===== src/rtl/fc_ibuf_stream.sv =====
// Activation input buffer: fills element vectors beat by beat, then presents them
// one bit-plane at a time (LSB first) as BUS_WIDTH-bit words selected by i_addr.
module fc_ibuf_stream #(
   parameter int DATA_SIZE    = 8,
   parameter int NUM_CHANNELS = 2,
   parameter int FIFO_LENGTH  = 16,
   parameter int BUS_WIDTH    = 16,
   localparam int ELEMS    = NUM_CHANNELS * FIFO_LENGTH,
   localparam int NUM_ADDR = (ELEMS + BUS_WIDTH - 1) / BUS_WIDTH,
   localparam int ADDR_W   = (NUM_ADDR > 1) ? $clog2(NUM_ADDR) : 1,
   localparam int BIT_W    = (DATA_SIZE > 1) ? $clog2(DATA_SIZE) : 1
) (
   input  logic                                   clk,
   input  logic                                   rst,
   input  logic                                   i_valid,
   input  logic                                   i_last,
   input  logic [NUM_CHANNELS-1:0][DATA_SIZE-1:0] i_data,
   output logic                                   o_ready,
   input  logic                                   i_next,
   input  logic                                   i_flush,
   input  logic [ADDR_W-1:0]                      i_addr,
   output logic [BUS_WIDTH-1:0]                   o_data,
   output logic                                   o_plane_valid,
   output logic [BIT_W-1:0]                       o_bit_idx,
   output logic                                   o_last_plane
);

   localparam int BEAT_W = (FIFO_LENGTH > 1) ? $clog2(FIFO_LENGTH) : 1;

   typedef enum logic [0:0] {
      S_FILL  = 1'b0,
      S_PLANE = 1'b1
   } state_t;

   state_t                      state_q, state_d;
   logic [BEAT_W-1:0]           beat_q, beat_d;
   logic [BIT_W-1:0]            bit_idx_q, bit_idx_d;
   logic [DATA_SIZE-1:0]        elem_q [ELEMS];
   logic [DATA_SIZE-1:0]        elem_d [ELEMS];
   logic [BUS_WIDTH-1:0]        data_q;
   logic                        ready_q;
   logic                        plane_valid_q;
   logic                        last_plane_q;
   logic                        accept_s;
   logic                        beat_end_s;
   logic                        plane_end_s;
   logic [NUM_ADDR*BUS_WIDTH-1:0] plane_s;
   logic [BUS_WIDTH-1:0]        word_s;

   // Next-state logic; every entry into FILL clears the elements so a short vector
   // arrives in PLANE with its unwritten tail already zero.
   always_comb begin
      state_d     = state_q;
      beat_d      = beat_q;
      bit_idx_d   = bit_idx_q;
      for (int e = 0; e < ELEMS; e++) begin
         elem_d[e] = elem_q[e];
      end
      accept_s    = (state_q == S_FILL) && i_valid;
      beat_end_s  = i_last || (beat_q == BEAT_W'(FIFO_LENGTH - 1));
      plane_end_s = (bit_idx_q == BIT_W'(DATA_SIZE - 1));

      if (i_flush) begin
         state_d   = S_FILL;
         beat_d    = '0;
         bit_idx_d = '0;
         for (int e = 0; e < ELEMS; e++) begin
            elem_d[e] = '0;
         end
      end else begin
         case (state_q)
            S_FILL: begin
               if (accept_s) begin
                  for (int w = 0; w < FIFO_LENGTH; w++) begin
                     for (int j = 0; j < NUM_CHANNELS; j++) begin
                        elem_d[w*NUM_CHANNELS + j] = (beat_q == BEAT_W'(w)) ?
                           i_data[j] : elem_q[w*NUM_CHANNELS + j];
                     end
                  end
                  if (beat_end_s) begin
                     state_d = S_PLANE;
                     beat_d  = '0;
                  end else begin
                     beat_d  = beat_q + BEAT_W'(1);
                  end
               end else begin
                  beat_d = beat_q;
               end
            end
            S_PLANE: begin
               if (i_next) begin
                  if (plane_end_s) begin
                     state_d   = S_FILL;
                     beat_d    = '0;
                     bit_idx_d = '0;
                     for (int e = 0; e < ELEMS; e++) begin
                        elem_d[e] = '0;
                     end
                  end else begin
                     bit_idx_d = bit_idx_q + BIT_W'(1);
                     for (int e = 0; e < ELEMS; e++) begin
                        elem_d[e] = elem_q[e] >> 1;
                     end
                  end
               end else begin
                  state_d = S_PLANE;
               end
            end
            default: begin
               state_d   = S_FILL;
               beat_d    = '0;
               bit_idx_d = '0;
               for (int e = 0; e < ELEMS; e++) begin
                  elem_d[e] = '0;
               end
            end
         endcase
      end
   end

   // Word select from the plane that will be presented after this edge.
   always_comb begin
      plane_s = '0;
      for (int e = 0; e < ELEMS; e++) begin
         plane_s[e] = elem_d[e][0];
      end
      word_s = '0;
      for (int a = 0; a < NUM_ADDR; a++) begin
         word_s = (i_addr == ADDR_W'(a)) ? plane_s[a*BUS_WIDTH +: BUS_WIDTH] : word_s;
      end
   end

   // State and registered outputs.
   always_ff @(posedge clk) begin
      if (rst) begin
         state_q       <= S_FILL;
         beat_q        <= '0;
         bit_idx_q     <= '0;
         for (int e = 0; e < ELEMS; e++) begin
            elem_q[e] <= '0;
         end
         data_q        <= '0;
         ready_q       <= 1'b1;
         plane_valid_q <= 1'b0;
         last_plane_q  <= 1'b0;
      end else begin
         state_q       <= state_d;
         beat_q        <= beat_d;
         bit_idx_q     <= bit_idx_d;
         for (int e = 0; e < ELEMS; e++) begin
            elem_q[e] <= elem_d[e];
         end
         data_q        <= (state_d == S_PLANE) ? word_s : '0;
         ready_q       <= (state_d == S_FILL);
         plane_valid_q <= (state_d == S_PLANE);
         last_plane_q  <= (state_d == S_PLANE) && (bit_idx_d == BIT_W'(DATA_SIZE - 1));
      end
   end

   assign o_ready       = ready_q;
   assign o_plane_valid = plane_valid_q;
   assign o_bit_idx     = bit_idx_q;
   assign o_last_plane  = last_plane_q;
   assign o_data        = data_q;

endmodule

===== config.mk =====
export PLATFORM = ihp-sg13g2
export DESIGN_NAME = fc_ibuf_stream
export DESIGN_NICKNAME = d
export VERILOG_FILES = /design/src/rtl/fc_ibuf_stream.sv
export SDC_FILE = /design/constraint.sdc
export NUM_CORES = 1
export LEC_CHECK = 0
export BUFFER_PORTS_ARGS = -buffer_cell sg13g2_buf_2
export CAP_MARGIN = 25
export CORE_MARGIN = 30
export CORE_UTILIZATION = 46
export DETAILED_ROUTE_END_ITERATION = 7
export PLACE_DENSITY = 0.75
export SLEW_MARGIN = 20
export SYNTH_ARGS = -nofsm -noshare
export SYNTH_HDL_FRONTEND = slang
export SYNTH_SLANG_ARGS = --single-unit

===== constraint.sdc =====
create_clock -name clk -period 2.3 [get_ports clk]
set_clock_uncertainty 0.2 [all_clocks]
set_input_delay 0.46 -clock clk [delete_from_list [all_inputs] [get_ports clk]]
set_output_delay 0.46 -clock clk [all_outputs]
set_load 0.01 [all_outputs]

Yosys cells after proc, flatten, opt, wreduce, memory -nomap -nowiden:

Memories as Yosys holds them, arrays and structs flattened.
Index checks and enable logic that the tools add are counted.

* flip-flop bits (word level): 26
* bits in latches: 0
* memory bits (writable): 256
* bits in read-only memories: 0
* input bits: 23
* output and inout port bits: 22
* word-level logic and storage cells: 158
* memories: 1

Memory list
* elem_q: words 32, bits a word 8, rd ports 32, clocked after memory_dff 0, write ports 32, RTL line 38 `logic [DATA_SIZE-1:0] elem_q [ELEMS];`

* add/subtract/negate cells: 2
* $mul: 0
* divide/modulo/power cells: 0
* order comparisons: 0
* equality and inequality tests: 20
* shift operators: 0
* multiplexer cells: 88
* bitwise logic cells: 34
* reduce and logical (&&, ||, !) cells: 7

Operators with widths (number)
* $mux 256: 3
* $mux 8: 64
* $pmux 256 s2: 1
* $mux 255: 1
* $eq 4x4->1 const B: 8
* $or 1x1->1: 32
* $eq 4x3->1 const B: 4
* $mux 16: 1
* $mux 4: 4
* $mux 3: 4
* $eq 4x2->1 const B: 2
* $mux 1: 8
* $pmux 4 s2: 1
* $eq 3x3->1 const B: 2
* $add 4x1->4 const B: 1
* $eq 4x1->1 const B: 1
* $logic_not 4->1: 1
* $ne 2x2->1 const B: 2
* $reduce_or 2->1: 2
* $add 3x1->3 const B: 1
* $reduce_and 3->1: 1
* $logic_and 1x1->1: 2
* $ne 2x1->1 const B: 1
* $not 1->1: 2
* other kinds (2): 2

Logic depth before layout (Yosys ltp):

Gate-level depths: netlist of run 1.

* word-level depth: 8
* gate-level depth with buffers: 9
* gate-level depth less buffers: 5

Worst setup path after synthesis of run 1:

Ideal clock, no wire load.

* kind: input port to flip-flop
* start: in i_valid
* end: mem elem_q[28][5], in the netlist elem_q[1][101]
* setup time: 0.128 ns
* data arrival time: 1.174 ns
* data required time: 1.972 ns
* setup slack: 0.799 ns
* stages: 8
* path buffers: 4
* cells stage by stage: nor2b_2 buf_4 buf_8 and2_1 buf_2 buf_2 a22oi_1 a21oi_2

RTL lines
* from (decl): RTL line 15 `input logic i_valid,`
* to (decl): RTL line 38

==> flow_metrics.env, run 1 <==
export IMPL_clkTransAtPathRegs_ns=0.03
export IMPL_status="finished, final reports clean"
export IMPL_critPathSlowestCell="dfrbpq_1"
export IMPL_crit_buf_inv=3
export IMPL_r2r_cells=7
export IMPL_worstHoldPathType="register to register"
export IMPL_rsz0062_at_grt="no"
export IMPL_ys_flop_type="dfrbpq_1"
export IMPL_synth_most_common_cell="dfrbpq_1"
export IMPL_dieArea_um2=85000
export IMPL_cpMostUsedCell="buf_1"
export IMPL_crit_chain="nand2_1, a21oi_1, buf_1, buf_1, buf_1, a22oi_1, a21oi_1"
export IMPL_ctsResizeCount=0
export IMPL_clock_fmax_mhz=530
export IMPL_path_delay_family="buffers and inverters"
export IMPL_fin_nets=1846
export IMPL_grt_pass1_vias=11386
export IMPL_critPathKind="register to register"
export IMPL_setup_viol=0
export IMPL_cts_sinks=282
export IMPL_nWellTaps=0
export IMPL_htree_num_levels=3
export IMPL_area_growth_pct=17.6
export IMPL_hold_buffers=0
export IMPL_drc=0
export IMPL_insertion_delay_ns=0.30
export IMPL_cts_root_buf="buf_8"
export IMPL_highest_layer="Metal5"
export IMPL_synthesis_area_um2=24700
export IMPL_cpPeakStageDelay_ns=0.25
export IMPL_core_region_area_um2=53200
export IMPL_ant_nets=0
export IMPL_synth_seq_area_share=0.560
export IMPL_die_y_um=292
export IMPL_worst_slew_pin_slew_ns=0.603
export IMPL_die_w_um=292
export IMPL_end_kind="register"
export IMPL_holdWs_ns=0.0920
export IMPL_io_buffers=44
export IMPL_routabilityCongestion=0.511
export IMPL_vias_per_cell=6.31
export IMPL_row_count=61
export IMPL_tritoncts="built"
export IMPL_overflow=0
export IMPL_cts_setup_buffers=0
export IMPL_period_needed_ns=1.89
export IMPL_slew_violations=0
export IMPL_powerDensity_nw_per_um2=390
export IMPL_syn_inst=1405
export IMPL_slew_headroom=0.759
export IMPL_metal3_wirelength_um=22600
export IMPL_grt_max_degree=9
export IMPL_grt_antenna_before_repair=0
export IMPL_synth_cell_types=35
export IMPL_synth_common_cells="282 x dfrbpq_1, 220 x a21oi_1, 220 x nand2_1"
export IMPL_cap_violations=0
export IMPL_wl_metal2_um=26700
export IMPL_synth_top_area_share=0.560
export IMPL_yosysWarnings=1
export IMPL_nFillCells=2872
export IMPL_grt_pass1_wl_um=80200
export IMPL_syn_area_per_cell_um2=17.6
export IMPL_netlist_top_cells_area="dfrbpq_1 56%, a22oi_1 8.5%, a21oi_1 8.1%"
export IMPL_cp_start_kind="register"
export IMPL_wl_metal4_um=2690
export IMPL_cp_depth=7
export IMPL_ir_drop_uv=12500
export IMPL_routedWlPerCell_um=28.5
export IMPL_path_max_fanout=8
export IMPL_wirelength_um=52000
export IMPL_crit_arrival_ns=1.85
export IMPL_cts_buffers=45
export IMPL_synth_largest_area_cell="dfrbpq_1"
export IMPL_grt_use_total=0.0789
export IMPL_drtIter0Drc=843
export IMPL_period_share=0.821
export IMPL_power_leakage_nw=1660
export IMPL_hold_depth=2
export IMPL_initial_utilization=0.463
export IMPL_finalHoldViolations=0
export IMPL_n_antenna_cell=0
export IMPL_crit_required_ns=2.26
export IMPL_finalSetupTns_ns=0
export IMPL_clock_path_buffers=3
export IMPL_ios=45
export IMPL_drive_above_1_share=0.0947
export IMPL_vias=11519
export IMPL_drv_fanout=0
export IMPL_drtPass1Iterations=5
export IMPL_ys_ff_latch=282
export IMPL_dp_hpwl_um=39700
[power breakdown]
group | switching [mW] | internal (mW)
clock | 1.44 | 2.87
sequential | 0.00526 | 6.66
combinational | 0.272 | 0.0780
total | 1.71 | 9.60
[flip-flops by register name, summed over array words and instances, names as in the netlist]
| signal | flops |
|---|---|
| elem_q | 256 |
| o_data | 16 |
| beat_q | 4 |
| o_bit_idx | 3 |
| o_last_plane | 1 |
| o_plane_valid | 1 |
| o_ready | 1 |
[worst register-to-register path, stage by stage (launching register included)]
cell      delay, ns
dfrbpq_1       0.25
nand2_1        0.22
a21oi_1        0.22
buf_1          0.20
buf_1          0.21
buf_1          0.22
a22oi_1        0.11
a21oi_1        0.11
[path summary, 6_finish.rpt]
check	start	endpoint	slack (ns)
max	o_plane_valid$_SDFF_PP0_	elem_q[0][82]$_SDFFE_PP0P_	0.41
min	elem_q[0][26]$_SDFFE_PP0P_	elem_q[0][26]$_SDFFE_PP0P_	0.09
max reg2reg	o_plane_valid$_SDFF_PP0_	elem_q[0][82]$_SDFFE_PP0P_	0.41
min reg2reg	elem_q[0][26]$_SDFFE_PP0P_	elem_q[0][26]$_SDFFE_PP0P_	0.09
[layout make-up]
class,count,area (µm²),area share
Inverter,16,87.1,0.00300
Sequential cell,282,13800,0.476
Tie cell,282,2050,0.0705
Timing Repair Buffer,248,2070,0.0714
Clock buffer,50,2070,0.0714
Multi-Input combinational cell,948,8920,0.308
[through the flow]
stage / cells / util / cell area (µm²) / power (mW) / worst slack [ns]
floorplan: 1686 / - / 26700 / 6.94 / 0.799
global route: 1826 / 0.545 / 29000 / 11.6 / 0.247
finish: 1826 / 0.545 / 29000 / 11.3 / 0.412
detailed placement: 1776 / 0.506 / 26900 / 7.05 / 0.171
CTS: 1826 / 0.545 / 29000 / 11.3 / 0.423
global placement: 1775 / 0.506 / 26900 / 7.05 / 0.231
[cells by family (layout without fill, tap and decap cells)]
group,Yosys count,in the layout,share of synthesized area
buffers and inverters,174,314,0.0778
other,1,282,0.000294
AO/OA/AOI/OAI,475,475,0.198
XOR/XNOR,3,3,0.00177
flip-flops,282,282,0.560
AND/OR/NAND/NOR,470,470,0.162
[per-layer routing]
metal   up-vias  GRT usage
Metal1     5783          -
Metal2     5321      0.201
Metal3      411      0.121
Metal4        4    0.00216
Metal5        -          0
[cells in the final DEF (no fill, tap or decap)]
master,count
nand2b_1,3
nor2_1,68
and3_1,7
buf_16,41
nand2b_2,3
buf_1,169
buf_4,2
nand3b_1,14
a221oi_1,33
nor2_2,5
or4_1,1
and2_1,30
a22oi_1,193
dfrbpq_1,282
inv_1,16
xor2_1,1
nor2b_2,3
buf_8,17
nor3_2,11
nor3_1,28
buf_2,69
nand3_1,32
tiehi,282
xnor2_1,2
a21o_1,1
or2_2,1
nand2_2,11
nor2b_1,2
nor4_1,7
nand4_1,5
o21ai_1,18
nand2_1,220
or2_1,19
a21oi_1,220
a21oi_2,10
Power figures use the tool's default switching activity.
==> run 2, diff against run 1 <==
clock period = 1.9 ns   (was 2.3 ns; I/O delays follow)
==> flow_metrics.env, run 2 (synthesis results as in run 1) <==
export IMPL_status="finished, final reports clean"
export IMPL_wirelength_um=53200
export IMPL_crit_end="o_data[3]$_SDFF_PP0_"
export IMPL_grt_pass1_wl_um=81900
export IMPL_area_growth_pct=19.6
export IMPL_htree_num_levels=3
export IMPL_drv_fanout=0
export IMPL_r2r_start="beat_q[1]$_SDFFE_PP0P_"
export IMPL_power_leakage_nw=1640
export IMPL_largest_reg_flops=256
export IMPL_drtPass1Iterations=5
export IMPL_holdWs_ns=0.0930
export IMPL_vias_per_cell=6.29
export IMPL_period_needed_ns=1.85
export IMPL_clock_fmax_mhz=542
export IMPL_dpl_cell_count=1814
export IMPL_routedWlPerCell_um=28.5
export IMPL_clkTransAtPathRegs_ns=0.02
export IMPL_grt_pass1_vias=11622
export IMPL_setup_viol=0
export IMPL_worst_slew_pin_slew_ns=0.487
export IMPL_fin_ws_ns=0.0537
export IMPL_critPathLaunch="i_flush"
export IMPL_cts_setup_buffers=0
export IMPL_powerDensity_nw_per_um2=466
export IMPL_die_w_um=292
export IMPL_row_count=61
export IMPL_vias=11717
export IMPL_finalSetupTns_ns=0
export IMPL_nWellTaps=0
export IMPL_slew_headroom=0.806
export IMPL_wl_metal4_um=3060
export IMPL_path_max_fanout=8
export IMPL_core_region_area_um2=53200
export IMPL_crit_required_ns=1.84
export IMPL_fin_nets=1884
export IMPL_cts_buffers=45
export IMPL_grt_antenna_before_repair=0
export IMPL_io_buffers=44
export IMPL_period_share=0.972
export IMPL_slew_violations=0
export IMPL_crit_arrival_ns=1.78
export IMPL_ios=45
export IMPL_ff2ff_setup_slack_ns=0.13
export IMPL_drive_above_1_share=0.111
export IMPL_cts_sinks=282
export IMPL_grt_use_total=0.0812
export IMPL_cap_violations=0
export IMPL_worstHoldPathType="register to register"
export IMPL_top_register="elem_q"
export IMPL_grt_max_degree=9
export IMPL_mostFrequentLayoutCells="282 x dfrbpq_1, 282 x tiehi, 220 x a21oi_1"
export IMPL_final_cells=1864
export IMPL_cp_start_kind="primary input"
export IMPL_r2r_end="o_data[3]$_SDFF_PP0_"
export IMPL_overflow=0
export IMPL_r2r_cells=7
export IMPL_cts_root_buf="buf_8"
export IMPL_clock_path_buffers=3
export IMPL_metal3_wirelength_um=23000
export IMPL_finalHoldViolations=0
export IMPL_rsz0062_at_grt="no"
export IMPL_n_antenna_cell=0
export IMPL_drc=0
export IMPL_tritoncts="built"
export IMPL_pre_cts_ws_ns=0.0480
export IMPL_insertion_delay_ns=0.31
export IMPL_routabilityCongestion=0.513
export IMPL_initial_utilization=0.463
export IMPL_dp_hpwl_um=40800
export IMPL_ant_nets=0
export IMPL_end_kind="register"
export IMPL_ir_drop_uv=16300
export IMPL_die_y_um=292
export IMPL_drtIter0Drc=844
export IMPL_critPathKind="primary input to register"
export IMPL_dieArea_um2=85000
export IMPL_wl_metal2_um=27100
-- run 2: power breakdown --
part / internal [mW] / switching (mW)
Clock: 3.47 / 1.77
Sequential: 8.06 / 0.00595
Combinational: 0.104 / 0.333
-- run 2: timing repair --
item,in CTS,in global routing
gates resized for setup,0,3
setup endpoints to repair,0,10
hold buffers,1,0
endpoints found under the hold margin,1,0
-- run 2: per-stage QoR --
step / area [µm²] / power, mW / util
after floorplan: 26700 / 8.40 / -
after global placement: 27400 / 8.55 / 0.515
after detailed placement: 27400 / 8.55 / 0.515
after CTS: 29500 / 13.8 / 0.554
after global routing: 29500 / 14.0 / 0.554
final: 29500 / 13.7 / 0.554
-- run 2: layout make-up --
cell class	count	area, µm²
Timing Repair Buffer	286	2550
Inverter	16	87.1
Sequential cell	282	13800
Tie cell	282	2050
Fill cell	2848	23700
Multi-Input combinational cell	948	8930
Clock buffer	50	2070
-- run 2: how the worst min path moves through the flow --
| stage | start | end | slack [ns] | depth (start not counted) |
|---|---|---|---|---|
| after floorplan | elem_q[0][98]$_SDFFE_PP0P_ | elem_q[0][98]$_SDFFE_PP0P_ | 0.07 | 2 |
| after global placement | elem_q[0][36]$_SDFFE_PP0P_ | elem_q[0][36]$_SDFFE_PP0P_ | 0.08 | 2 |
| after detailed placement | elem_q[0][43]$_SDFFE_PP0P_ | elem_q[0][43]$_SDFFE_PP0P_ | 0.09 | 2 |
| after CTS | i_last | beat_q[1]$_SDFFE_PP0P_ | 0.09 | 4 |
| after global routing | i_last | beat_q[1]$_SDFFE_PP0P_ | 0.09 | 4 |
| final | elem_q[1][67]$_SDFFE_PP0P_ | elem_q[1][67]$_SDFFE_PP0P_ | 0.09 | 2 |
-- run 2: routing by layer --
layer | track usage | part of all wire | up-vias
Metal5 | 0 | 0.00015 | -
Metal4 | 0.00407 | 0.057 | 8
Metal3 | 0.125 | 0.43 | 430
Metal2 | 0.204 | 0.51 | 5418
Metal1 | - | - | 5861
-- run 2: critical path, cell delays in order --
cell,delay [ns]
dlygate4sd3_1,0.36
buf_2,0.08
or2_1,0.14
nor2_1,0.12
nand3b_1,0.21
buf_1,0.24
or2_1,0.16
o21ai_1,0.08
==> run 3, diff against run 2 <==
CORE_MARGIN = 20   (was 30)
==> flow_metrics.env, run 3 (synthesis results as in run 1) <==
export IMPL_power_leakage_nw=1600
export IMPL_cap_violations=0
export IMPL_netSwitchingPower_mw=2.11
export IMPL_cts_sinks=282
export IMPL_grt_max_degree=9
export IMPL_critPathKind="primary input to register"
export IMPL_cpPeakStageDelay_ns=0.35
export IMPL_ir_drop_uv=15400
export IMPL_critPathSlowestCell="dlygate4sd3_1"
export IMPL_metal3_usage=0.146
export IMPL_hold_depth=3
export IMPL_grt_use_total=0.0932
export IMPL_grtUsagemetal2=0.234
export IMPL_row_count=60
export IMPL_slew_violations=0
export IMPL_core_region_area_um2=52500
export IMPL_crit_required_ns=1.88
export IMPL_clock_fmax_mhz=565
export IMPL_slew_headroom=0.873
export IMPL_cts_root_buf="buf_8"
export IMPL_worst_slew_pin_slew_ns=0.318
export IMPL_die_y_um=272
export IMPL_end_kind="register"
export IMPL_mostFrequentLayoutCells="282 x dfrbpq_1, 282 x tiehi, 220 x nand2_1, 220 x a21oi_1, 193 x a22oi_1"
export IMPL_period_share=0.932
export IMPL_rsz0062_at_grt="no"
export IMPL_finalHoldViolations=0
export IMPL_crit_arrival_ns=1.75
export IMPL_clkTransAtPathRegs_ns=0.03
export IMPL_r2r_end="o_data[9]$_SDFF_PP0_"
export IMPL_routabilityCongestion=0.494
export IMPL_grt_pass1_vias=11636
export IMPL_area_growth_pct=20.0
export IMPL_clock_path_buffers=3
export IMPL_cp_start_kind="primary input"
export IMPL_final_util=0.564
export IMPL_wirelength_um=52600
export IMPL_initial_utilization=0.470
export IMPL_fin_nets=1883
export IMPL_setup_viol=0
export IMPL_ff2ff_setup_slack_ns=0.15
export IMPL_routedWlPerCell_um=28.2
export IMPL_grt_pass1_wl_um=81100
export IMPL_drive_above_1_share=0.112
export IMPL_cts_buffers=45
export IMPL_overflow=0
export IMPL_drtIter0Drc=728
export IMPL_io_buffers=44
export IMPL_critPathLaunch="i_flush"
export IMPL_vias=11690
export IMPL_finalPower_mw=13.8
export IMPL_grt_metal4_usage=0.00235
export IMPL_n_antenna_cell=0
export IMPL_dieArea_um2=73700
export IMPL_crit_end="elem_q[0][75]$_SDFFE_PP0P_"
export IMPL_crit_chain="dlygate4sd3_1, buf_2, or2_1, buf_1, buf_1, buf_1, buf_1, a21oi_1"
export IMPL_insertion_delay_ns=0.31
export IMPL_grt_antenna_before_repair=0
export IMPL_finalSetupTns_ns=0
export IMPL_pwr_share_comb=0.032
export IMPL_ant_nets=0
export IMPL_die_w_um=272
export IMPL_drc=0
export IMPL_busiest_layer="Metal2"
export IMPL_status="finished, final reports clean"
export IMPL_dp_hpwl_um=40100
export IMPL_r2r_cells=6
export IMPL_ios=45
export IMPL_largest_reg_flops=256
export IMPL_switching_share=0.153
export IMPL_nWellTaps=0
export IMPL_worstHoldPathType="primary input to register"
export IMPL_drtPass1Iterations=5
export IMPL_cpMostUsedCell="buf_1"
export IMPL_drv_fanout=0
export IMPL_p_seq_frac=0.586
export IMPL_powerDensity_nw_per_um2=465
export IMPL_p_clk_frac=0.382
export IMPL_htree_num_levels=3
export IMPL_top_register="elem_q"
export IMPL_tritoncts="built"
export IMPL_p_int_mw=11.6
export IMPL_period_needed_ns=1.77
export IMPL_r2r_start="beat_q[2]$_SDFFE_PP0P_"
export IMPL_path_max_fanout=8
export IMPL_vias_per_cell=6.27
-- run 3: cell count changes in the layout (fill, tap and decap cells not counted) --
cell / previous run / this run
buf_4: 6 / 12
nand2_2: 12 / 11
nand2_1: 219 / 220
buf_1: 173 / 170
buf_2: 90 / 81
buf_8: 25 / 30
-- run 3: worst min path at each step --
| stage | end | slack [ns] | startpoint |
|---|---|---|---|
| floorplan | elem_q[0][98]$_SDFFE_PP0P_ | 0.07 | elem_q[0][98]$_SDFFE_PP0P_ |
| global placement | elem_q[1][116]$_SDFFE_PP0P_ | 0.08 | elem_q[1][116]$_SDFFE_PP0P_ |
| detailed placement | elem_q[0][98]$_SDFFE_PP0P_ | 0.09 | elem_q[0][98]$_SDFFE_PP0P_ |
| CTS | elem_q[0][71]$_SDFFE_PP0P_ | 0.06 | i_data[7] |
| global route | elem_q[0][71]$_SDFFE_PP0P_ | 0.07 | i_data[7] |
| finish | elem_q[0][71]$_SDFFE_PP0P_ | 0.09 | i_data[7] |
-- run 3: what timing repair did --
action,4_1_cts,5_1_grt
setup buffers,0,0
gates resized for setup,0,0
hold buffers,1,0
endpoints found under the hold margin,1,0
-- run 3: layout make-up --
| type | count | area (µm²) |
|---|---|---|
| clock buffers | 50 | 2070 |
| inverters | 16 | 87.1 |
| tie cells | 282 | 2050 |
| repair buffers | 285 | 2650 |
| flip-flops and latches | 282 | 13800 |
| fillers | 2756 | 22900 |
| multi-input cells | 948 | 8920 |
-- run 3: metal layers --
| layer | share of wire | routed length, µm |
|---|---|---|
| Metal2 | 0.51 | 26900 |
| Metal3 | 0.44 | 23100 |
| Metal4 | 0.047 | 2490 |
| Metal5 | 0.00059 | 31 |
-- run 3: per-stage QoR --
step / hold WS, ns / area [µm²] / worst slack [ns] / instances
6_report: 0.0864 / 29600 / 0.129 / 1863
4_1_cts: 0.0649 / 29600 / 0.166 / 1863
5_1_grt: 0.0733 / 29600 / 0.0482 / 1863
3_5_place_dp: 0.0871 / 27500 / 0.0760 / 1812
3_3_place_gp: 0.0808 / 27500 / 0.128 / 1812
2_1_floorplan: 0.0707 / 26700 / 0.479 / 1686
-- run 3: critical path, delay by kind of cell --
kind / cells / cell delay [ns]
buf+inv: 6 / 1.19
compound gates: 1 / 0.06
simple gates: 1 / 0.11
-- run 3: power by group through the flow --
| stage | logic [mW] | clock network [mW] | registers (mW) |
|---|---|---|---|
| after CTS | 0.426 | 5.27 | 8.06 |
| after floorplan | 0.274 | 0 | 8.13 |
| after detailed placement | 0.421 | 0 | 8.13 |
| final | 0.442 | 5.25 | 8.07 |
| after global routing | 0.484 | 5.50 | 8.06 |
| after global placement | 0.415 | 0 | 8.13 |
